## src/rtl/neopixel_pkg.sv

```systemverilog
// Shared NeoPixel (WS2812) definitions used by both the transmitter and
// the receiver: protocol state encoding, nominal bit timing in ns, and a
// helper converting ns to i_clk ticks.
package neopixel_pkg;

  typedef enum logic [1:0] {
    SYNC,  // wait for a full reset gap before trusting the line
    IDLE,  // armed, waiting for the first rising edge of a frame
    HI,    // measuring a high pulse
    LO     // between bits, watching for the next rise or the reset gap
  } np_state_t;

  localparam int unsigned T0H_NS     = 350;
  localparam int unsigned T1H_NS     = 700;
  localparam int unsigned T0L_NS     = 800;
  localparam int unsigned T1L_NS     = 600;
  localparam int unsigned RST_NS     = 50_000;
  localparam int unsigned BIT_THR_NS = 525;
  localparam int unsigned MIN_HI_NS  = 150;
  localparam int unsigned MAX_HI_NS  = 1000;
  localparam int unsigned RST_DET_NS = 20_000;

  // 64-bit intermediate: CLK_HZ * ns overflows 32 bits for the reset gap.
  function automatic int unsigned ns_to_tck(input int unsigned clk_hz,
                                            input int unsigned ns);
    longint unsigned p;
    p = longint'(clk_hz) * longint'(ns);
    return int'(p / 64'd1_000_000_000);
  endfunction

endpackage

```

## src/rtl/neopixel_receiver_if.sv

```systemverilog
// Frame-buffer write port of the NeoPixel receiver.
//   o_wr_en   : one-cycle byte write strobe
//   o_wr_addr : byte address, 0 = first byte of the frame
//   o_wr_data : received byte
// master = receiver (drives), slave = frame buffer (consumes).
interface neopixel_receiver_if #(
  parameter int LEDS = 200
);
  localparam int AW = $clog2(LEDS*3);

  logic          o_wr_en;
  logic [AW-1:0] o_wr_addr;
  logic [7:0]    o_wr_data;

  modport master (output o_wr_en, output o_wr_addr, output o_wr_data);
  modport slave  (input  o_wr_en, input  o_wr_addr, input  o_wr_data);
endinterface

```

## src/rtl/neopixel_pulse_meter.sv

```systemverilog
// Input conditioning for the NeoPixel receiver: 2-FF synchronizer, a
// delayed copy for edge detection, and a saturating level-duration counter.
//   i_clk, i_rst_n : clock, synchronous active-low reset
//   i_din          : asynchronous serial line
//   o_rise/o_fall  : one-cycle edge strobes
//   o_level        : line level, aligned with the strobes
//   o_count        : cycles the line has held o_level, including this one;
//                    on a strobe cycle it still holds the length of the
//                    level that just ended
module neopixel_pulse_meter (
  input  logic        i_clk,
  input  logic        i_rst_n,
  input  logic        i_din,
  output logic        o_rise,
  output logic        o_fall,
  output logic        o_level,
  output logic [15:0] o_count
);

  logic        r_s1, r_s2, r_s3;
  logic        r_rise, r_fall;
  logic [15:0] r_cnt;

  always_ff @(posedge i_clk) begin
    if (!i_rst_n) begin
      r_s1   <= 1'b0;
      r_s2   <= 1'b0;
      r_s3   <= 1'b0;
      r_rise <= 1'b0;
      r_fall <= 1'b0;
      r_cnt  <= 16'd0;
    end else begin
      r_s1   <= i_din;
      r_s2   <= r_s1;
      r_s3   <= r_s2;
      r_rise <= r_s2 & ~r_s3;
      r_fall <= ~r_s2 & r_s3;
      // Restart one cycle after the strobe so the strobe cycle can still
      // report the finished pulse length.
      if (r_rise | r_fall)      r_cnt <= 16'd1;
      else if (r_cnt != 16'hFFFF) r_cnt <= r_cnt + 16'd1;
    end
  end

  assign o_rise  = r_rise;
  assign o_fall  = r_fall;
  assign o_level = r_s3;
  assign o_count = r_cnt;

endmodule

```

## src/rtl/neopixel_receiver.sv

```systemverilog
// NeoPixel (WS2812) NRZ receiver: decodes high-pulse widths into bits,
// packs them MSB-first into bytes and writes byte k of a frame to address k.
//   i_clk, i_rst_n : clock, synchronous active-low reset
//   i_din          : asynchronous serial line
//   wr             : frame-buffer write port (master)
//   o_busy         : frame in progress
//   o_frame_done   : one-cycle pulse at end of frame (reset gap)
//   o_frame_bytes  : bytes written in the last frame
//   o_err          : pulse on glitch, over-long high, or partial final byte
//   o_overflow     : sticky per frame, more bytes than the buffer holds
module neopixel_receiver
  import neopixel_pkg::*;
#(
  parameter int LEDS        = 200,
  parameter int CLK_HZ      = 50_000_000,
  parameter int BIT_THR_NS  = 525,
  parameter int MIN_HI_NS   = 150,
  parameter int MAX_HI_NS   = 1000,
  parameter int RST_DET_NS  = 20_000
) (
  input  logic                          i_clk,
  input  logic                          i_rst_n,
  input  logic                          i_din,
  neopixel_receiver_if.master           wr,
  output logic                          o_busy,
  output logic                          o_frame_done,
  output logic [$clog2(LEDS*3+1)-1:0]   o_frame_bytes,
  output logic                          o_err,
  output logic                          o_overflow
);

  localparam int DEPTH = LEDS*3;
  localparam int AW    = $clog2(DEPTH);
  localparam int FBW   = $clog2(DEPTH+1);

  localparam logic [15:0] BIT_THR_TCK = 16'(ns_to_tck(CLK_HZ, BIT_THR_NS));
  localparam logic [15:0] MIN_HI_TCK  = 16'(ns_to_tck(CLK_HZ, MIN_HI_NS));
  localparam logic [15:0] MAX_HI_TCK  = 16'(ns_to_tck(CLK_HZ, MAX_HI_NS));
  localparam logic [15:0] RST_DET_TCK = 16'(ns_to_tck(CLK_HZ, RST_DET_NS));

  logic        w_rise, w_fall, w_level;
  logic [15:0] w_cnt;

  neopixel_pulse_meter u_meter (
    .i_clk   (i_clk),
    .i_rst_n (i_rst_n),
    .i_din   (i_din),
    .o_rise  (w_rise),
    .o_fall  (w_fall),
    .o_level (w_level),
    .o_count (w_cnt)
  );

  np_state_t      r_state, w_state_nxt;
  logic [2:0]     r_bitcnt, w_bitcnt_nxt;
  logic [7:0]     r_shift, w_shift_nxt;
  logic [FBW-1:0] r_addr, w_addr_nxt;
  logic           r_wr_en, w_wr_en_nxt;
  logic [AW-1:0]  r_wr_addr, w_wr_addr_nxt;
  logic [7:0]     r_wr_data, w_wr_data_nxt;
  logic           r_busy, w_busy_nxt;
  logic           r_done, w_done_nxt;
  logic [FBW-1:0] r_fbytes, w_fbytes_nxt;
  logic           r_err, w_err_nxt;
  logic           r_ovf, w_ovf_nxt;
  logic [7:0]     w_byte;

  assign w_byte = {r_shift[6:0], (w_cnt >= BIT_THR_TCK)};

  always_ff @(posedge i_clk) begin
    if (!i_rst_n) begin
      r_state   <= SYNC;
      r_bitcnt  <= '0;
      r_shift   <= '0;
      r_addr    <= '0;
      r_wr_en   <= 1'b0;
      r_wr_addr <= '0;
      r_wr_data <= '0;
      r_busy    <= 1'b0;
      r_done    <= 1'b0;
      r_fbytes  <= '0;
      r_err     <= 1'b0;
      r_ovf     <= 1'b0;
    end else begin
      r_state   <= w_state_nxt;
      r_bitcnt  <= w_bitcnt_nxt;
      r_shift   <= w_shift_nxt;
      r_addr    <= w_addr_nxt;
      r_wr_en   <= w_wr_en_nxt;
      r_wr_addr <= w_wr_addr_nxt;
      r_wr_data <= w_wr_data_nxt;
      r_busy    <= w_busy_nxt;
      r_done    <= w_done_nxt;
      r_fbytes  <= w_fbytes_nxt;
      r_err     <= w_err_nxt;
      r_ovf     <= w_ovf_nxt;
    end
  end

  always_comb begin
    w_state_nxt   = r_state;
    w_bitcnt_nxt  = r_bitcnt;
    w_shift_nxt   = r_shift;
    w_addr_nxt    = r_addr;
    w_wr_en_nxt   = 1'b0;
    w_wr_addr_nxt = r_wr_addr;
    w_wr_data_nxt = r_wr_data;
    w_busy_nxt    = r_busy;
    w_done_nxt    = 1'b0;
    w_fbytes_nxt  = r_fbytes;
    w_err_nxt     = 1'b0;
    w_ovf_nxt     = r_ovf;
    unique case (r_state)
      SYNC: begin
        // A fall strobe carries the high length, not a low length.
        if (!w_level && !w_fall && w_cnt >= RST_DET_TCK) w_state_nxt = IDLE;
      end
      IDLE: begin
        if (w_rise) begin
          w_state_nxt  = HI;
          w_busy_nxt   = 1'b1;
          w_addr_nxt   = '0;
          w_ovf_nxt    = 1'b0;
          w_bitcnt_nxt = '0;
        end
      end
      HI: begin
        if ((w_fall && (w_cnt < MIN_HI_TCK || w_cnt > MAX_HI_TCK)) ||
            (w_level && w_cnt > MAX_HI_TCK)) begin
          // Abort: bytes already written stay in the buffer.
          w_err_nxt    = 1'b1;
          w_busy_nxt   = 1'b0;
          w_bitcnt_nxt = '0;
          w_state_nxt  = SYNC;
        end else if (w_fall) begin
          w_shift_nxt  = w_byte;
          w_bitcnt_nxt = r_bitcnt + 3'd1;
          w_state_nxt  = LO;
          if (r_bitcnt == 3'd7) begin
            if (r_addr < FBW'(DEPTH)) begin
              w_wr_en_nxt   = 1'b1;
              w_wr_addr_nxt = AW'(r_addr);
              w_wr_data_nxt = w_byte;
              w_addr_nxt    = r_addr + FBW'(1);
            end else begin
              w_ovf_nxt = 1'b1;
            end
          end
        end
      end
      LO: begin
        if (w_rise) begin
          w_state_nxt = HI;
        end else if (w_cnt >= RST_DET_TCK) begin
          w_done_nxt   = 1'b1;
          w_fbytes_nxt = r_addr;
          w_busy_nxt   = 1'b0;
          w_err_nxt    = (r_bitcnt != 3'd0);
          w_bitcnt_nxt = '0;
          w_state_nxt  = IDLE;
        end
      end
      default: w_state_nxt = SYNC;
    endcase
  end

  assign wr.o_wr_en    = r_wr_en;
  assign wr.o_wr_addr  = r_wr_addr;
  assign wr.o_wr_data  = r_wr_data;
  assign o_busy        = r_busy;
  assign o_frame_done  = r_done;
  assign o_frame_bytes = r_fbytes;
  assign o_err         = r_err;
  assign o_overflow    = r_ovf;

endmodule

```

## src/flat_wrapper.sv

```systemverilog
// flat-port wrapper written by rule: the top's interface ports become plain ports
module neopixel_receiver_flat import neopixel_pkg::*;
#(
  parameter int LEDS        = 200,
  parameter int CLK_HZ      = 50_000_000,
  parameter int BIT_THR_NS  = 525,
  parameter int MIN_HI_NS   = 150,
  parameter int MAX_HI_NS   = 1000,
  parameter int RST_DET_NS  = 20_000
)
  (i_clk, i_rst_n, i_din, o_busy, o_frame_done, o_frame_bytes, o_err, o_overflow, wr_o_wr_en, wr_o_wr_addr, wr_o_wr_data);
  neopixel_receiver_if #(.LEDS(LEDS)) wr_i ();
  input  logic i_clk;
  input  logic i_rst_n;
  input  logic i_din;
  output logic o_busy;
  output logic o_frame_done;
  output logic [$clog2(LEDS*3+1)-1:0] o_frame_bytes;
  output logic o_err;
  output logic o_overflow;
  output wire logic [$bits(wr_i.o_wr_en)-1:0] wr_o_wr_en;
  output wire logic [$bits(wr_i.o_wr_addr)-1:0] wr_o_wr_addr;
  output wire logic [$bits(wr_i.o_wr_data)-1:0] wr_o_wr_data;
  assign wr_o_wr_en = wr_i.o_wr_en;
  assign wr_o_wr_addr = wr_i.o_wr_addr;
  assign wr_o_wr_data = wr_i.o_wr_data;
  neopixel_receiver #(.LEDS(LEDS), .CLK_HZ(CLK_HZ), .BIT_THR_NS(BIT_THR_NS), .MIN_HI_NS(MIN_HI_NS), .MAX_HI_NS(MAX_HI_NS), .RST_DET_NS(RST_DET_NS)) u_core (.i_clk(i_clk), .i_rst_n(i_rst_n), .i_din(i_din), .wr(wr_i), .o_busy(o_busy), .o_frame_done(o_frame_done), .o_frame_bytes(o_frame_bytes), .o_err(o_err), .o_overflow(o_overflow));
endmodule
```

## config.mk

```make
export PLATFORM = asap7
export DESIGN_NAME = neopixel_receiver_flat
export DESIGN_NICKNAME = d
export VERILOG_FILES = /design/src/rtl/neopixel_pkg.sv /design/src/rtl/neopixel_receiver_if.sv /design/src/rtl/neopixel_pulse_meter.sv /design/src/rtl/neopixel_receiver.sv /design/src/flat_wrapper.sv
export SDC_FILE = /design/constraint.sdc
export NUM_CORES = 1
export LEC_CHECK = 0
export ABC_AREA = 1
export CAP_MARGIN = 30
export CELL_PAD_IN_SITES_DETAIL_PLACEMENT = 1
export CELL_PAD_IN_SITES_GLOBAL_PLACEMENT = 1
export CORE_ASPECT_RATIO = 1.5
export CORE_MARGIN = 1.2
export CORE_UTILIZATION = 45
export CORNER = WC
export CTS_BUF_LIST = BUFx4_ASAP7_75t_R
export DETAILED_ROUTE_END_ITERATION = 7
export DONT_BUFFER_PORTS = 1
export HOLD_SLACK_MARGIN = 5.0
export PLACE_DENSITY = 0.79
export SLEW_MARGIN = 20
export SYNTH_ARGS = -nofsm -noshare
export SYNTH_HDL_FRONTEND = slang
export SYNTH_SLANG_ARGS = --single-unit
```

## constraint.sdc

```tcl
# times in ps, capacitances in fF
create_clock -name i_clk -period 510 [get_ports i_clk]
set_clock_uncertainty 5 [all_clocks]
set_input_delay 102 -clock i_clk [delete_from_list [all_inputs] [get_ports i_clk]]
set_output_delay 102 -clock i_clk [all_outputs]
set_load 1 [all_outputs]
```

## asap7_excerpts/config.mk

```make
# Excerpt of asap7/config.mk
# The design's config.mk overrides what is set with ?=.
export DONT_USE_CELLS          = *x1p*_ASAP7* *xp*_ASAP7*
export DONT_USE_CELLS          += SDF* ICG*
export PLACE_DENSITY ?= 0.60
export MIN_ROUTING_LAYER       ?= M2
export MIN_CLK_ROUTING_LAYER   ?= M4
export MAX_ROUTING_LAYER       ?= M7
```

## asap7_excerpts/tech.lef

```lef
# Excerpt of asap7/lef/asap7_tech_1x_201209.lef
LAYER M1
  TYPE ROUTING ;
  DIRECTION VERTICAL ;
  PITCH 0.036 ;
  WIDTH 0.018 ;
END M1
LAYER M2
  TYPE ROUTING ;
  DIRECTION HORIZONTAL ;
  WIDTH 0.018 ;
  PITCH 0.045 0.036 ;
END M2
LAYER M3
  TYPE ROUTING ;
  DIRECTION VERTICAL ;
  PITCH 0.036 ;
  WIDTH 0.018 ;
END M3
LAYER M4
  TYPE ROUTING ;
  DIRECTION HORIZONTAL ;
  PITCH 0.048 ;
  WIDTH 0.024 ;
END M4
LAYER M5
  TYPE ROUTING ;
  DIRECTION VERTICAL ;
  PITCH 0.048 ;
  WIDTH 0.024 ;
END M5
LAYER M6
  TYPE ROUTING ;
  DIRECTION HORIZONTAL ;
  PITCH 0.064 ;
  WIDTH 0.032 ;
END M6
LAYER M7
  TYPE ROUTING ;
  DIRECTION VERTICAL ;
  PITCH 0.064 ;
  WIDTH 0.032 ;
  TYPE ROUTING ;
  DIRECTION VERTICAL ;
END M7
# Excerpt of asap7/lef/asap7sc7p5t_28_R_1x_220121a.lef
SITE asap7sc7p5t
  CLASS CORE ;
  SIZE 0.054 BY 0.270 ;
END asap7sc7p5t
```

## asap7_excerpts/setRC.tcl

```tcl
# Excerpt of asap7/setRC.tcl
# kohm/um and fF/um, for estimates until the routed wires are extracted.
set_layer_rc -layer M2 -resistance 4.62311E-02 -capacitance 1.84542E-01
set_layer_rc -layer M3 -resistance 3.63251E-02 -capacitance 1.53955E-01
set_layer_rc -layer M4 -resistance 2.03083E-02 -capacitance 1.89434E-01
set_layer_rc -layer M5 -resistance 1.93005E-02 -capacitance 1.71593E-01
set_layer_rc -layer M6 -resistance 1.18619E-02 -capacitance 1.76146E-01
set_layer_rc -layer M7 -resistance 1.25311E-02 -capacitance 1.47030E-01
set_wire_rc -signal -resistance 3.23151E-02 -capacitance 1.73323E-01
set_wire_rc -clock -resistance 5.13971E-02 -capacitance 1.44549E-01
```

## asap7_excerpts/cells.lib

```liberty
/* Excerpt of the cell library that the flow read, with its values unchanged. Cells: for some kinds
   of gate, the type with the most total area after synthesis of the first run. It also covers part
   of the worst setup path after layout of the first run. Some of that path's arcs have their delay
   table, in full. Further tables are examples, with their first few index points only. Units and
   nominal conditions, the same in each file, are given once. Other cells, attributes and tables are
   omitted. */
/* asap7/lib/NLDM/asap7sc7p5t_AO_RVT_SS_nldm_211120.lib.gz */
library (asap7sc7p5t_AO_RVT_SS_nldm_211120) {
  delay_model : table_lookup;
  capacitive_load_unit (1,ff);
  leakage_power_unit : "1pW";
  time_unit : "1ps";
  voltage_unit : "1V";
  input_threshold_pct_fall : 50;
  input_threshold_pct_rise : 50;
  nom_temperature : 100;
  nom_voltage : 0.63;
  output_threshold_pct_fall : 50;
  output_threshold_pct_rise : 50;
  slew_lower_threshold_pct_fall : 10;
  slew_lower_threshold_pct_rise : 10;
  slew_upper_threshold_pct_fall : 90;
  slew_upper_threshold_pct_rise : 90;
  operating_conditions (PVT_0P63V_100C) {
    process : 1;
    temperature : 100;
    voltage : 0.63;
  }
  lu_table_template (delay_template_7x7_x1) {
    variable_1 : input_net_transition;
    variable_2 : total_output_net_capacitance;
  }
  power_lut_template (power_template_7x7_x1) {
    variable_1 : input_transition_time;
    variable_2 : total_output_net_capacitance;
  }
  cell (AOI21x1_ASAP7_75t_R) {
    area : 0.11664;
    leakage_power () {
      value : 1808.77;
    }
    pin (Y) {
      direction : output;
      function : "(!A1 * !B) + (!A2 * !B)";
      timing () {
        related_pin : "A2";
        timing_sense : negative_unate;
        timing_type : combinational;
        cell_rise (delay_template_7x7_x1) {
          index_1 ("5, 10, 20, 40, 80, 160, 320");
          index_2 ("0.36, 0.72, 1.44, 2.88, 5.76, 11.52, 23.04");
          values ( \
            "12.5109, 14.838, 19.4455, 28.5967, 46.8341, 83.2848, 156.095", \
            "13.9075, 16.2542, 20.8773, 30.0598, 48.3105, 84.7338, 157.555", \
            "16.424, 18.8221, 23.4439, 32.6812, 50.951, 87.3792, 160.26", \
            "19.9613, 22.8421, 28.1972, 37.7186, 55.9967, 92.5412, 165.263", \
            "24.6821, 28.2825, 34.9589, 46.445, 66.3129, 102.806, 175.137", \
            "30.551, 35.4307, 43.721, 58.2718, 82.5245, 122.307, 196.061", \
            "38.846, 44.9548, 55.9164, 74.4732, 104.993, 154.73, 236.706" \
          );
        }
      }
      internal_power () {
        related_pin : "B";
        when : "(!A1 * !A2)";
        rise_power (power_template_7x7_x1) {
          index_1 ("5, 10");
          index_2 ("0.36, 0.72");
          values ( \
            "0.200652, 0.203109", \
            "0.197194, 0.198497" \
          );
        }
      }
    }
    pin (A1) {
      direction : input;
      capacitance : 1.02945;
    }
    pin (A2) {
      direction : input;
      capacitance : 0.885352;
    }
    pin (B) {
      direction : input;
      capacitance : 1.06635;
    }
  }
}
/* asap7/lib/NLDM/asap7sc7p5t_INVBUF_RVT_SS_nldm_220122.lib.gz */
library (asap7sc7p5t_INVBUF_RVT_SS_nldm_211120) {
  cell (INVx1_ASAP7_75t_R) {
    area : 0.04374;
    leakage_power () {
      value : 707.158;
    }
    pin (Y) {
      direction : output;
      function : "!A";
    }
    pin (A) {
      direction : input;
      capacitance : 0.578766;
    }
  }
}
/* asap7/lib/NLDM/asap7sc7p5t_OA_RVT_SS_nldm_211120.lib.gz */
library (asap7sc7p5t_OA_RVT_SS_nldm_211120) {
  cell (OAI21x1_ASAP7_75t_R) {
    area : 0.11664;
    leakage_power () {
      value : 1909.21;
    }
    pin (Y) {
      direction : output;
      function : "(!A1 * !A2) + (!B)";
    }
    pin (A1) {
      direction : input;
      capacitance : 1.02824;
    }
    pin (A2) {
      direction : input;
      capacitance : 0.874367;
    }
    pin (B) {
      direction : input;
      capacitance : 1.16756;
    }
  }
}
/* asap7/lib/NLDM/asap7sc7p5t_SEQ_RVT_SS_nldm_220123.lib */
library (asap7sc7p5t_SEQ_RVT_SS_nldm_220123) {
  lu_table_template (delay_template_7x7) {
    variable_1 : input_net_transition;
    variable_2 : total_output_net_capacitance;
  }
  power_lut_template (passive_power_template_7x1) {
    variable_1 : input_transition_time;
  }
  cell (DFFHQNx1_ASAP7_75t_R) {
    area : 0.2916;
    leakage_power () {
      value : 3148.24;
    }
    pin (QN) {
      direction : output;
      function : "IQN";
      timing () {
        related_pin : "CLK";
        timing_sense : non_unate;
        timing_type : rising_edge;
        cell_fall (delay_template_7x7) {
          index_1 ("5, 10, 20, 40, 80, 160, 320");
          index_2 ("0.72, 1.44, 2.88, 5.76, 11.52, 23.04, 46.08");
          values ( \
            "68.9433, 77.2515, 90.3294, 109.369, 140.568, 197.644, 309.42", \
            "70.7562, 79.0601, 92.1511, 111.196, 142.39, 199.458, 311.233", \
            "74.375, 82.6789, 95.7604, 114.813, 145.952, 203.077, 314.854", \
            "81.2066, 89.5065, 102.591, 121.647, 152.842, 209.916, 321.694", \
            "91.8459, 100.137, 113.216, 132.27, 163.476, 220.554, 332.333", \
            "106.723, 115.02, 128.135, 147.19, 178.431, 235.508, 347.295", \
            "127.73, 135.986, 149.019, 168.13, 199.333, 256.593, 368.331" \
          );
        }
      }
    }
    pin (CLK) {
      direction : input;
      capacitance : 0.446638;
      internal_power () {
        when : "(!D * !QN)";
        fall_power (passive_power_template_7x1) {
          index_1 ("5, 10");
          values ( \
            "0.451302, 0.449199" \
          );
        }
      }
    }
    pin (D) {
      direction : input;
      capacitance : 0.524726;
    }
    ff (IQN,IQNN) {
      clocked_on : "CLK";
      next_state : "!D";
    }
  }
}
/* asap7/lib/NLDM/asap7sc7p5t_SIMPLE_RVT_SS_nldm_211120.lib.gz */
library (asap7sc7p5t_SIMPLE_RVT_SS_nldm_211120) {
  cell (NAND2x1_ASAP7_75t_R) {
    area : 0.08748;
    leakage_power () {
      value : 1019.9;
    }
    pin (Y) {
      direction : output;
      function : "(!A) + (!B)";
    }
    pin (A) {
      direction : input;
      capacitance : 0.924899;
    }
    pin (B) {
      direction : input;
      capacitance : 0.924444;
    }
  }
}
```

The excerpt's cells in the synthesized netlist of the first run
- cells by type (cell type ; count ; area (µm²)):
    DFFHQNx1 ; 76 ; 22.162
    AOI21x1 ; 63 ; 7.348
    NAND2x1 ; 49 ; 4.287
    OAI21x1 ; 34 ; 3.966
    INVx1 ; 78 ; 3.412
    types not in the excerpt (27) ; 163 ; 18.429
    total ; 463 ; 59.603

Cell delays on the worst setup path of the routed design of the first run
Extracted parasitics: loads include the wires, and delays are computed at the effective capacitance, not at the whole load.
- path kind: reg-to-reg
- launch clock arrival: 93.5 ps
- arc by arc (cell type ; timing arc ; edge in and out ; wire delay to the input (ps) ; input slew (ps) ; fanout ; output load (fF) ; arc delay (ps)):
    DFFHQNx1 ; CLK to QN ; rise to fall ; 0.0 ; 39.1 ; 4 ; 4.99 ; 116.1
    NAND2x2 ; B to Y ; fall to rise ; 0.1 ; 77.7 ; 1 ; 1.98 ; 33.7
    NOR2x2 ; B to Y ; rise to fall ; 0.2 ; 37.6 ; 2 ; 3.05 ; 25.6
    NAND3x2 ; A to Y ; fall to rise ; 0.2 ; 27.7 ; 4 ; 4.90 ; 34.1
    NOR2x2 ; B to Y ; rise to fall ; 0.6 ; 54.4 ; 2 ; 1.57 ; 23.9
    AOI21x1 ; A2 to Y ; fall to rise ; 0.1 ; 22.3 ; 6 ; 8.64 ; 68.7
    NAND2x2 ; B to Y ; rise to fall ; 2.2 ; 136.3 ; 2 ; 3.07 ; 36.6
    NAND2x2 ; B to Y ; fall to rise ; 0.2 ; 44.9 ; 9 ; 9.72 ; 53.2
    OAI21x1 ; A2 to Y ; rise to fall ; 2.2 ; 82.4 ; 1 ; 1.87 ; 32.4
    NOR2x2 ; A to Y ; fall to rise ; 0.1 ; 36.1 ; 1 ; 0.64 ; 18.2
- data arrival time: 542.0 ps
- required time: 577.2 ps
- setup slack: 35.2 ps

==> flow_metrics.py, run 1 <==
metrics = {
    "setup_path": {
        "cp_max_fo": 9,
        "r2r_start": "u_core.u_meter.o_count[14]",
        "regToRegEndpoint": "u_core.r_addr[3]",
        "worstSetupPathType": "flop to flop",
        "endpoint_kind": "flop",
        "critPathLaunch": "u_core.u_meter.o_count[14]",
        "rrSetupSlack_ps": 35,
        "cp-start-kind": "flop",
        "timing.critical_path.to": "u_core.r_addr[3]",
        "cp.arrival_ps": 542,
        "ff2ff_path_depth": 9,
        "worstPathRequired_ps": 577,
    },
    "power": {
        "vdd_drop_max_v": 0.00117,
        "cellPowerDensity_nw_per_um2": 3960,
        "intPower_uw": 179,
        "switching_share_pct": 27.6,
        "comb_power_share_pct": 9.1,
        "seqPwrFrac_pct": 57.1,
        "p_sw_uw": 68.5,
        "clkPwrFrac_pct": 33.8,
        "p_leak_uw": 0.782,
    },
    "placement": {
        "numPortBuffers": 0,
        "dpl.hpwl_um": 777,
        "dpl_cell_area_sq_um": 60.8,
        "place.gp.congestion": 0.550,
    },
    "route": {
        "dr_wl_m3_um": 582,
        "wl_per_cell_um": 1.76,
        "drt_iter0_markers": 81,
        "drc_errors": 0,
        "wl_m4_um": 48,
        "vias_per_cell": 6.07,
        "wl_um": 1010,
        "num_vias": 3462,
        "ant_nets": 0,
        "dr.pass1.iters": 2,
        "wl_m2_um": 351,
    },
    "layout": {
        "layout.nets": 466,
        "areaGrowthSynthToFinish_pct": 5.14,
        "mostFrequentLayoutCells": "INVx1, DFFHQNx1, AOI21x1, NAND2x1, OAI21x1",
        "final_cell_area_sq_um": 62.7,
        "final_common_cell": "INVx1",
        "drive_gt1_share_pct": 22.6,
        "antennaDiodeCount": 0,
    },
    "floorplanning": {
        "die_y_um": 16.5,
        "core_sq_um": 129,
        "placementRows": 51,
        "die_w_um": 11.8,
        "die-area_sq_um": 195,
        "initial_utilization_pct": 46.3,
        "io_pins": 36,
    },
    "synthesis": {
        "yosysSeqAreaShare_pct": 37.2,
        "synth_nets": 466,
        "syn_inst": 463,
        "ys.warnings.count": 1,
        "mappedNetlistArea_sq_um": 59.6,
        "ys_ff_latch": 76,
        "syn_avg_cell_area_sq_um": 0.129,
        "ys_types": 32,
    },
    "clocking": {
        "clk_latency_ps": 94,
        "cts_tree": "done",
        "postCtsSetupBuffers": 0,
        "cts_sinks": 76,
        "htreeDepth": 3,
        "root_buffer": "BUFx4",
        "cts_resized": 0,
        "clockBufferDepth": 2,
        "cts_made_buffers": 9,
        "cts.clk_slew.worst_paths_ps": 39,
    },
    "run_status": {
        "outcome": "finished, final reports clean",
    },
    "hold_path": {
        "hp-class": "input pin to flop",
    },
    "sta": {
        "rsz0062_at_grt": "false",
        "tns_ps": 0,
        "tightest_slew_ps": 164,
        "min_period_ps": 475,
        "fmax_mhz": 2110,
        "fin_crit_sh_pct": 93.1,
        "slew_violations": 0,
        "finalSetupViolCount": 0,
        "maxSlewHeadroom_pct": 48.9,
        "finalHoldViolCount": 0,
    },
    "grt": {
        "grt_pass1_vias": 3519,
        "grt_use_total_pct": 6.76,
        "grt_start_max_net_pins": 23,
        "grt_pass1_wl_um": 1670,
        "overflow": 0,
    },
    "flow_run": {
        "max_cap_viol_count": 0,
    },
}
==> critical path: stages (launching register included) <==
cell and delay, ps:
DFFHQNx1 116, NAND2x2 34, NOR2x2 26, NAND3x2 34, NOR2x2 24, AOI21x1 69
NAND2x2 37, NAND2x2 53, OAI21x1 32, NOR2x2 18
==> layer usage <==
metal  vias up  global-route usage, %  part of all wire [%]
M7           -                      0                     0
M2        1900                   12.4                    35
M3          83                   16.0                    58
M1        1447                      -                     -
M4          32                   1.51                   4.8
M6           0                      0                     0
M5           0                   2.42                   2.3
==> synthesized netlist by cell type, drive strengths merged <==
master | count | share of area [%]
INV | 84 | 6.5
AOI211 | 2 | 0.59
OA21 | 4 | 0.68
XOR2 | 10 | 2.7
OAI22 | 1 | 0.24
AND2 | 19 | 2.8
NAND2 | 58 | 9.4
AOI21 | 63 | 12
OA211 | 10 | 2.0
OR3 | 4 | 0.59
AO21 | 11 | 1.6
DFFHQN | 76 | 37
NOR3 | 3 | 0.81
NOR2 | 33 | 5.9
XNOR2 | 3 | 0.81
NAND3 | 7 | 2.3
OAI21 | 34 | 6.7
BUF | 26 | 4.6
AND3 | 15 | 2.4
==> metrics by stage <==
| stage | utilization (%) | instances | hold WS [ps] | total power (uW) | worst slack [ps] |
|---|---|---|---|---|---|
| global route | 48.7 | 570 | 17.6 | 256 | 15.1 |
| floorplan | - | 463 | 66.7 | 169 | 71.2 |
| global placement | 47.3 | 550 | 67.7 | 168 | 43.5 |
| detailed placement | 47.3 | 550 | 68.4 | 169 | 36.8 |
| CTS | 48.7 | 570 | 19.9 | 250 | 31.3 |
| finish | 48.7 | 570 | 25.2 | 248 | 35.2 |
==> logic make-up after synthesis <==
family          Yosys count  share of synthesized area, %
buf+inv                 110                          11.0
simple gates            139                          24.2
flops                    76                          37.2
compound gates          125                          24.1
xor+xnor                 13                          3.50
==> worst min path at each step <==
stage | from | end | slack, ps | depth (start not counted)
2_1_floorplan | u_core.u_meter.r_s1 | u_core.u_meter.r_s2 | 67 | 1
3_3_place_gp | u_core.u_meter.r_s1 | u_core.u_meter.r_s2 | 68 | 1
3_5_place_dp | u_core.u_meter.r_s1 | u_core.u_meter.r_s2 | 68 | 1
4_1_cts | i_rst_n | u_core.r_state[1] | 20 | 2
5_1_grt | i_rst_n | u_core.r_state[1] | 18 | 2
6_report | i_rst_n | u_core.r_state[1] | 25 | 2
==> cell type report <==
class / instances / area [sq um]
Clock buffer: 9 / 0.919
Clock inverter: 7 / 0.627
Fill cell: 862 / 66.0
Inverter: 84 / 3.85
Multi-Input combinational cell: 277 / 30.9
Sequential cell: 76 / 22.2
Tap cell: 102 / 2.97
Timing Repair Buffer: 15 / 1.27
==> flip-flops by register name, summed over array words and instances (netlist names), 2 cells and up <==
name and cells:
u_core.r_state 2, u_core.u_meter.o_count 16, u_core.r_addr 10, u_core.wr.o_wr_data 8, u_core.o_frame_bytes 10, u_core.r_shift 7
u_core.wr.o_wr_addr 10, u_core.r_bitcnt 3
==> power by group through the flow <==
stage	logic, uW	registers, uW	clock network (uW)
global placement	20.5	148	0
CTS	22.7	142	85.1
floorplan	21.2	148	0
global route	23.7	142	90.1
detailed placement	20.9	148	0
finish	22.6	142	83.8
==> repair_timing <==
item,in CTS,in global routing
endpoints found under the hold margin,16,0
hold buffers,4,0
endpoints found under the setup margin,0,0
Note: power is estimated with default switching activity, not from simulation.
==> run 2: changes to the inputs <==
--- a/config.mk
+++ b/config.mk
@@ -13,7 +13,6 @@
 export CORE_MARGIN = 1.2
 export CORE_UTILIZATION = 45
 export CORNER = WC
-export CTS_BUF_LIST = BUFx4_ASAP7_75t_R
 export DETAILED_ROUTE_END_ITERATION = 7
 export DONT_BUFFER_PORTS = 1
 export HOLD_SLACK_MARGIN = 5.0
==> run 2 against run 1 <==
Against the previous run:
- power increased by 5.8%
- worst setup slack got worse by 0.71 ps
- cell count unchanged
- critical path type unchanged
- critical endpoint unchanged
==> flow_metrics.py, run 2 (synthesized netlist as in run 1, its figures left out) <==
metrics = {
    "clocking": {
        "cts_sinks": 76,
        "cts_made_buffers": 9,
        "root_buffer": "BUFx4",
        "cts_tree": "done",
        "cts.clk_slew.worst_paths_ps": 39,
        "clk_latency_ps": 94,
        "postCtsSetupBuffers": 0,
        "htreeDepth": 3,
        "clockBufferDepth": 2,
    },
    "route": {
        "drc_errors": 0,
        "vias_per_cell": 6.03,
        "ant_nets": 0,
        "wl_per_cell_um": 1.76,
        "drt_iter0_markers": 82,
        "dr.pass1.iters": 2,
        "num_vias": 3436,
        "wl_um": 1010,
    },
    "power": {
        "vdd_drop_max_v": 0.00194,
        "p_leak_uw": 0.790,
        "cellPowerDensity_nw_per_um2": 4170,
    },
    "placement": {
        "numPortBuffers": 0,
        "dpl.hpwl_um": 777,
        "dpl_cell_area_sq_um": 60.8,
        "place.gp.congestion": 0.550,
    },
    "sta": {
        "slew_violations": 0,
        "finalSetupViolCount": 0,
        "fin_crit_sh_pct": 93.2,
        "finalHoldViolCount": 0,
        "tns_ps": 0,
        "min_period_ps": 475,
        "fmax_mhz": 2100,
        "tightest_slew_ps": 164,
        "maxSlewHeadroom_pct": 48.7,
        "rsz0062_at_grt": "false",
    },
    "layout": {
        "areaGrowthSynthToFinish_pct": 5.72,
        "layout.nets": 466,
        "largest_register_ffs": 16,
        "mostFrequentLayoutCells": "INVx1, DFFHQNx1, AOI21x1, NAND2x1, OAI21x1",
        "fillCellCount": 862,
        "multi_input_area_sq_um": 30.9,
        "antennaDiodeCount": 0,
        "final_cell_area_sq_um": 63.0,
        "drive_gt1_share_pct": 22.6,
        "regArea_sq_um": 22.2,
        "final_common_cell": "INVx1",
    },
    "grt": {
        "grt_use_total_pct": 6.78,
        "grt_start_max_net_pins": 23,
        "overflow": 0,
        "grt_pass1_wl_um": 1680,
        "grt_pass1_vias": 3529,
    },
    "floorplanning": {
        "core_sq_um": 129,
        "initial_utilization_pct": 46.3,
        "placementRows": 51,
        "die_y_um": 16.5,
        "io_pins": 36,
        "die-area_sq_um": 195,
        "die_w_um": 11.8,
    },
    "hold_path": {
        "hold_start": "i_rst_n",
        "hold_depth": 2,
        "hp-class": "input pin to flop",
        "holdPathEnd": "u_core.r_state[1]",
    },
    "setup_path": {
        "cp.arrival_ps": 543,
        "worstPathRequired_ps": 577,
        "cp-start-kind": "flop",
        "regToRegEndpoint": "u_core.r_addr[3]",
        "cp_max_fo": 9,
        "worstSetupPathType": "flop to flop",
        "endpoint_kind": "flop",
        "ff2ff_path_depth": 9,
        "rrSetupSlack_ps": 35,
        "r2r_start": "u_core.u_meter.o_count[14]",
    },
    "flow_run": {
        "max_cap_viol_count": 0,
    },
    "run_status": {
        "outcome": "finished, final reports clean",
    },
}
[run 2: changes by cell type in the layout (fill, tap and decap cells not counted), sizes merged]
cell | previous run | this run
INV | 91 | 90
BUF | 24 | 25
[run 2: worst max path at each step]
stage | endpoint | startpoint | slack, ps
after global placement | u_core.r_addr[1] | u_core.u_meter.o_count[14] | 43
after detailed placement | u_core.r_addr[2] | u_core.u_meter.o_count[14] | 37
after global routing | u_core.r_addr[8] | u_core.u_meter.o_count[15] | 15
after floorplan | u_core.r_addr[1] | u_core.r_state[0] | 71
after CTS | u_core.r_addr[3] | u_core.u_meter.o_count[14] | 31
final | u_core.r_addr[3] | u_core.u_meter.o_count[14] | 35
[run 2: final cells by class]
class | count | share of cell area, %
clock buffer | 10 | 2.15
clock inverter | 6 | 0.856
tap | 102 | 4.72
timing repair buffer | 15 | 2.01
sequential | 76 | 35.2
inverter | 84 | 6.11
multi-input combinational | 277 | 49.0
[run 2: routing by layer]
layer	global-route usage, %	share of wire (%)	routed length (um)
M2	12.5	35	352
M3	16.0	58	583
M4	1.51	4.6	46
M5	2.42	2.3	23
M6	0	0	0
M7	0	0	0
[run 2: repair_timing]
action	CTS	global route
gates resized for setup	0	0
hold buffers	4	0
endpoints found under the setup margin	0	0
endpoints found under the hold margin	16	0
[run 2: critical path, cell delays in order (launching register included)]
cell      delay (ps)
DFFHQNx1         116
NAND2x2           34
NOR2x2            26
NAND3x2           34
NOR2x2            24
AOI21x1           69
NAND2x2           37
NAND2x2           54
OAI21x1           33
NOR2x2            18
[run 2: report_power, final]
part / switching [uW] / internal [uW]
sequential: 1.82 / 140
combinational: 13.8 / 8.16
clock: 52.9 / 45.4
[run 2: per-stage QoR]
step                utilization, %  std cells  setup WS (ps)  total power, uW  hold WS [ps]
CTS                           49.0        570           31.3              264          19.9
finish                        49.0        570           34.5              263          24.6
detailed placement            47.3        550           36.8              169          68.4
global placement              47.3        550           43.5              168          67.7
floorplan                        -        463           71.2              169          66.7
global route                  49.0        570           15.1              270          17.6
==> run 3: changes to the inputs <==
--- a/config.mk
+++ b/config.mk
@@ -17,7 +17,10 @@
 export DONT_BUFFER_PORTS = 1
 export HOLD_SLACK_MARGIN = 5.0
 export PLACE_DENSITY = 0.79
+export RECOVER_POWER = 50
 export SLEW_MARGIN = 20
 export SYNTH_ARGS = -nofsm -noshare
 export SYNTH_HDL_FRONTEND = slang
+export SYNTH_HIERARCHICAL = 1
+export SYNTH_MINIMUM_KEEP_SIZE = 0
 export SYNTH_SLANG_ARGS = --single-unit
==> run 3 against run 2 <==
Against the previous run:
- count of clock-buffer cells in the layout up 3
- via count increased by 17%
- utilization grew 1.3 points
- fmax is 1.6% lower
- sequential power up 7%
- routed wire length grew 18%
- worst setup slack got worse by 7.6 ps
- sequential share of layout area decreased by 4.2 points
- synthesized area grew 9.3%
- critical path type unchanged
- largest cell class unchanged
- largest power group unchanged
- highest routed layer unchanged
==> flow_metrics.py, run 3 <==
metrics = {
    "clocking": {
        "cts_resized": 0,
        "clockBufferDepth": 2,
        "clk_latency_ps": 95,
        "cts_sinks": 76,
        "cts_made_buffers": 9,
        "cts_tree": "done",
        "cts.clk_slew.worst_paths_ps": 39,
        "hold_buffers": 2,
        "root_buffer": "BUFx4",
        "postCtsSetupBuffers": 0,
        "htreeDepth": 3,
    },
    "layout": {
        "multi_input_area_sq_um": 36.4,
        "final_cell_area_sq_um": 71.6,
        "largest_register_ffs": 16,
        "fillCellCount": 973,
        "final_common_cell": "INVx1",
        "layout.nets": 543,
        "areaGrowthSynthToFinish_pct": 9.89,
        "antennaDiodeCount": 0,
        "mostFrequentLayoutCells": "INVx1, DFFHQNx1, NOR2x1, AOI21x1, OAI21x1",
        "regArea_sq_um": 22.2,
        "final_cells": 653,
        "drive_gt1_share_pct": 23.5,
    },
    "route": {
        "wl_m2_um": 383,
        "wl_per_cell_um": 1.82,
        "wl_um": 1190,
        "routed.top_layer": "M5",
        "drc_errors": 0,
        "num_vias": 4008,
        "drt_iter0_markers": 57,
        "ant_nets": 0,
        "dr_wl_m3_um": 717,
        "wl_m4_um": 55,
        "dr.pass1.iters": 4,
        "vias_per_cell": 6.14,
    },
    "placement": {
        "dp.cells": 634,
        "dpl.hpwl_um": 942,
        "dpl_cell_area_sq_um": 69.0,
        "pre_cts_ws_ps": 35.6,
        "place.gp.congestion": 0.542,
        "numPortBuffers": 0,
    },
    "sta": {
        "finalSetupViolCount": 0,
        "tightest_slew_ps": 176,
        "fin_ws_ps": 26.9,
        "min_period_ps": 483,
        "tns_ps": 0,
        "slew_violations": 0,
        "finalHoldViolCount": 0,
        "fin_crit_sh_pct": 94.7,
        "maxSlewHeadroom_pct": 45.1,
        "fmax_mhz": 2070,
        "fin_hold_ws_ps": 12.8,
        "rsz0062_at_grt": "false",
    },
    "floorplanning": {
        "io_pins": 36,
        "initial_utilization_pct": 45.7,
        "die_y_um": 17.1,
        "core_sq_um": 143,
        "die-area_sq_um": 210,
        "die_w_um": 12.2,
        "placementRows": 54,
    },
    "synthesis": {
        "synth_comb_area_leader": "simple AND/OR/NAND/NOR gates",
        "mappedNetlistArea_sq_um": 65.2,
        "synth-compound-area-share_pct": 23.5,
        "synth_top_area_share_pct": 34.0,
        "synthFlopType": "DFFHQNx1",
        "synth_xor_area_share_pct": 3.69,
        "syn_avg_cell_area_sq_um": 0.127,
        "ys_ff_latch": 76,
        "synth.most_common_cell": "INVx1",
        "synthSimpleGateAreaFrac_pct": 29.0,
        "synth.area.top_cells": "DFFHQNx1, NOR2x1, AOI21x1",
        "async_flop_share_pct": 0,
        "synth_nets": 517,
        "yosys.area_share.adder_pct": 0,
        "ys.warnings.count": 34,
        "yosys.area.top_type": "DFFHQNx1",
        "synth_commonest_cells": "INVx1, DFFHQNx1, NOR2x1",
        "yosysSeqAreaShare_pct": 34.0,
        "syn_inst": 514,
        "ys_types": 32,
    },
    "setup_path": {
        "timing.critical_path.to": "u_core/r_addr[2]",
        "cp-start-kind": "flop",
        "worstPathRequired_ps": 574,
        "r2r_start": "u_core/u_meter/o_count[9]",
        "endpoint_kind": "flop",
        "rrSetupSlack_ps": 27,
        "ff2ff_path_depth": 10,
        "cp_max_fo": 8,
        "cp.arrival_ps": 547,
        "regToRegEndpoint": "u_core/r_addr[2]",
        "worstSetupPathType": "flop to flop",
        "critPathLaunch": "u_core/u_meter/o_count[9]",
    },
    "grt": {
        "grt_pass1_vias": 4163,
        "overflow": 0,
        "grt_use_total_pct": 7.20,
        "grt_start_max_net_pins": 20,
        "grt_pass1_wl_um": 1960,
    },
    "power": {
        "p_leak_uw": 0.839,
        "comb_power_share_pct": 26.6,
        "clkPwrFrac_pct": 33.8,
        "switching_share_pct": 32.8,
        "vdd_drop_max_v": 0.00317,
        "seqPwrFrac_pct": 39.6,
        "intPower_uw": 258,
        "cellPowerDensity_nw_per_um2": 5370,
        "p_sw_uw": 126,
    },
    "run_status": {
        "outcome": "finished, final reports clean",
    },
    "hold_path": {
        "hold_depth": 2,
        "hp-class": "input pin to flop",
    },
    "flow_run": {
        "max_cap_viol_count": 0,
    },
}
[run 3: cell types whose count changed after synthesis, sizes merged, moves of 3 or more]
cell and delta:
OA21 +28, NOR2 +42, INV +12, AND2 -14, BUF -7, AO21 +3, XOR2 +4, AOI21 -13
OA211 -10, NAND3 +27, OAI21 +3, NAND2 -23
[run 3: routing by layer]
| layer | GRT usage (%) | up-vias |
|---|---|---|
| M5 | 1.90 | 0 |
| M2 | 12.5 | 2200 |
| M6 | 0 | 0 |
| M4 | 1.99 | 38 |
| M3 | 17.8 | 92 |
| M1 | - | 1678 |
| M7 | 0 | - |
[run 3: logic make-up (layout without fill, tap and decap cells)]
logic type / count (synthesis) / after routing
simple gates: 171 / 171
compound gates: 137 / 137
buf+inv: 115 / 146
flops: 76 / 76
xor+xnor: 15 / 15
[run 3: how the worst min path moves through the flow]
stage,start,to
floorplan,u_core/u_meter/r_s1,u_core/u_meter/r_s2
global placement,u_core/u_meter/r_s1,u_core/u_meter/r_s2
detailed placement,u_core/u_meter/r_s1,u_core/u_meter/r_s2
CTS,i_rst_n,u_core/o_err
global route,i_rst_n,u_core/u_meter/r_s2
finish,i_rst_n,u_core/u_meter/r_s2
[run 3: critical path, stage by stage, from the launching register on]
cell and delay, ps:
DFFHQNx1 89, INVx1 36, NOR2x1 35, NAND3x1 36, NOR2x2 30, NAND2x2 23, OAI21x1 39, OAI21x1 66
BUFx6f 56, NAND3x1 21, AOI21x1 19
[run 3: final cells by class]
type | count | area share [%]
inverters | 96 | 6.29
clock inverters | 3 | 0.468
flip-flops and latches | 76 | 30.9
multi-input cells | 323 | 50.9
clock buffers | 13 | 3.22
well taps | 108 | 4.40
repair buffers | 34 | 3.83
[run 3: power groups by stage]
stage / sequential (uW) / clock (uW) / combinational [uW]
after floorplan: 159 / 0 / 90.6
after global placement: 158 / 0 / 99.9
after detailed placement: 158 / 0 / 102
after CTS: 152 / 132 / 103
after global routing: 153 / 136 / 107
final: 152 / 130 / 102
[run 3: through the flow]
step | util, % | power (uW)
2_1_floorplan | - | 250
3_3_place_gp | 48.4 | 258
3_5_place_dp | 48.4 | 260
4_1_cts | 50.4 | 387
5_1_grt | 50.3 | 397
6_report | 50.3 | 385
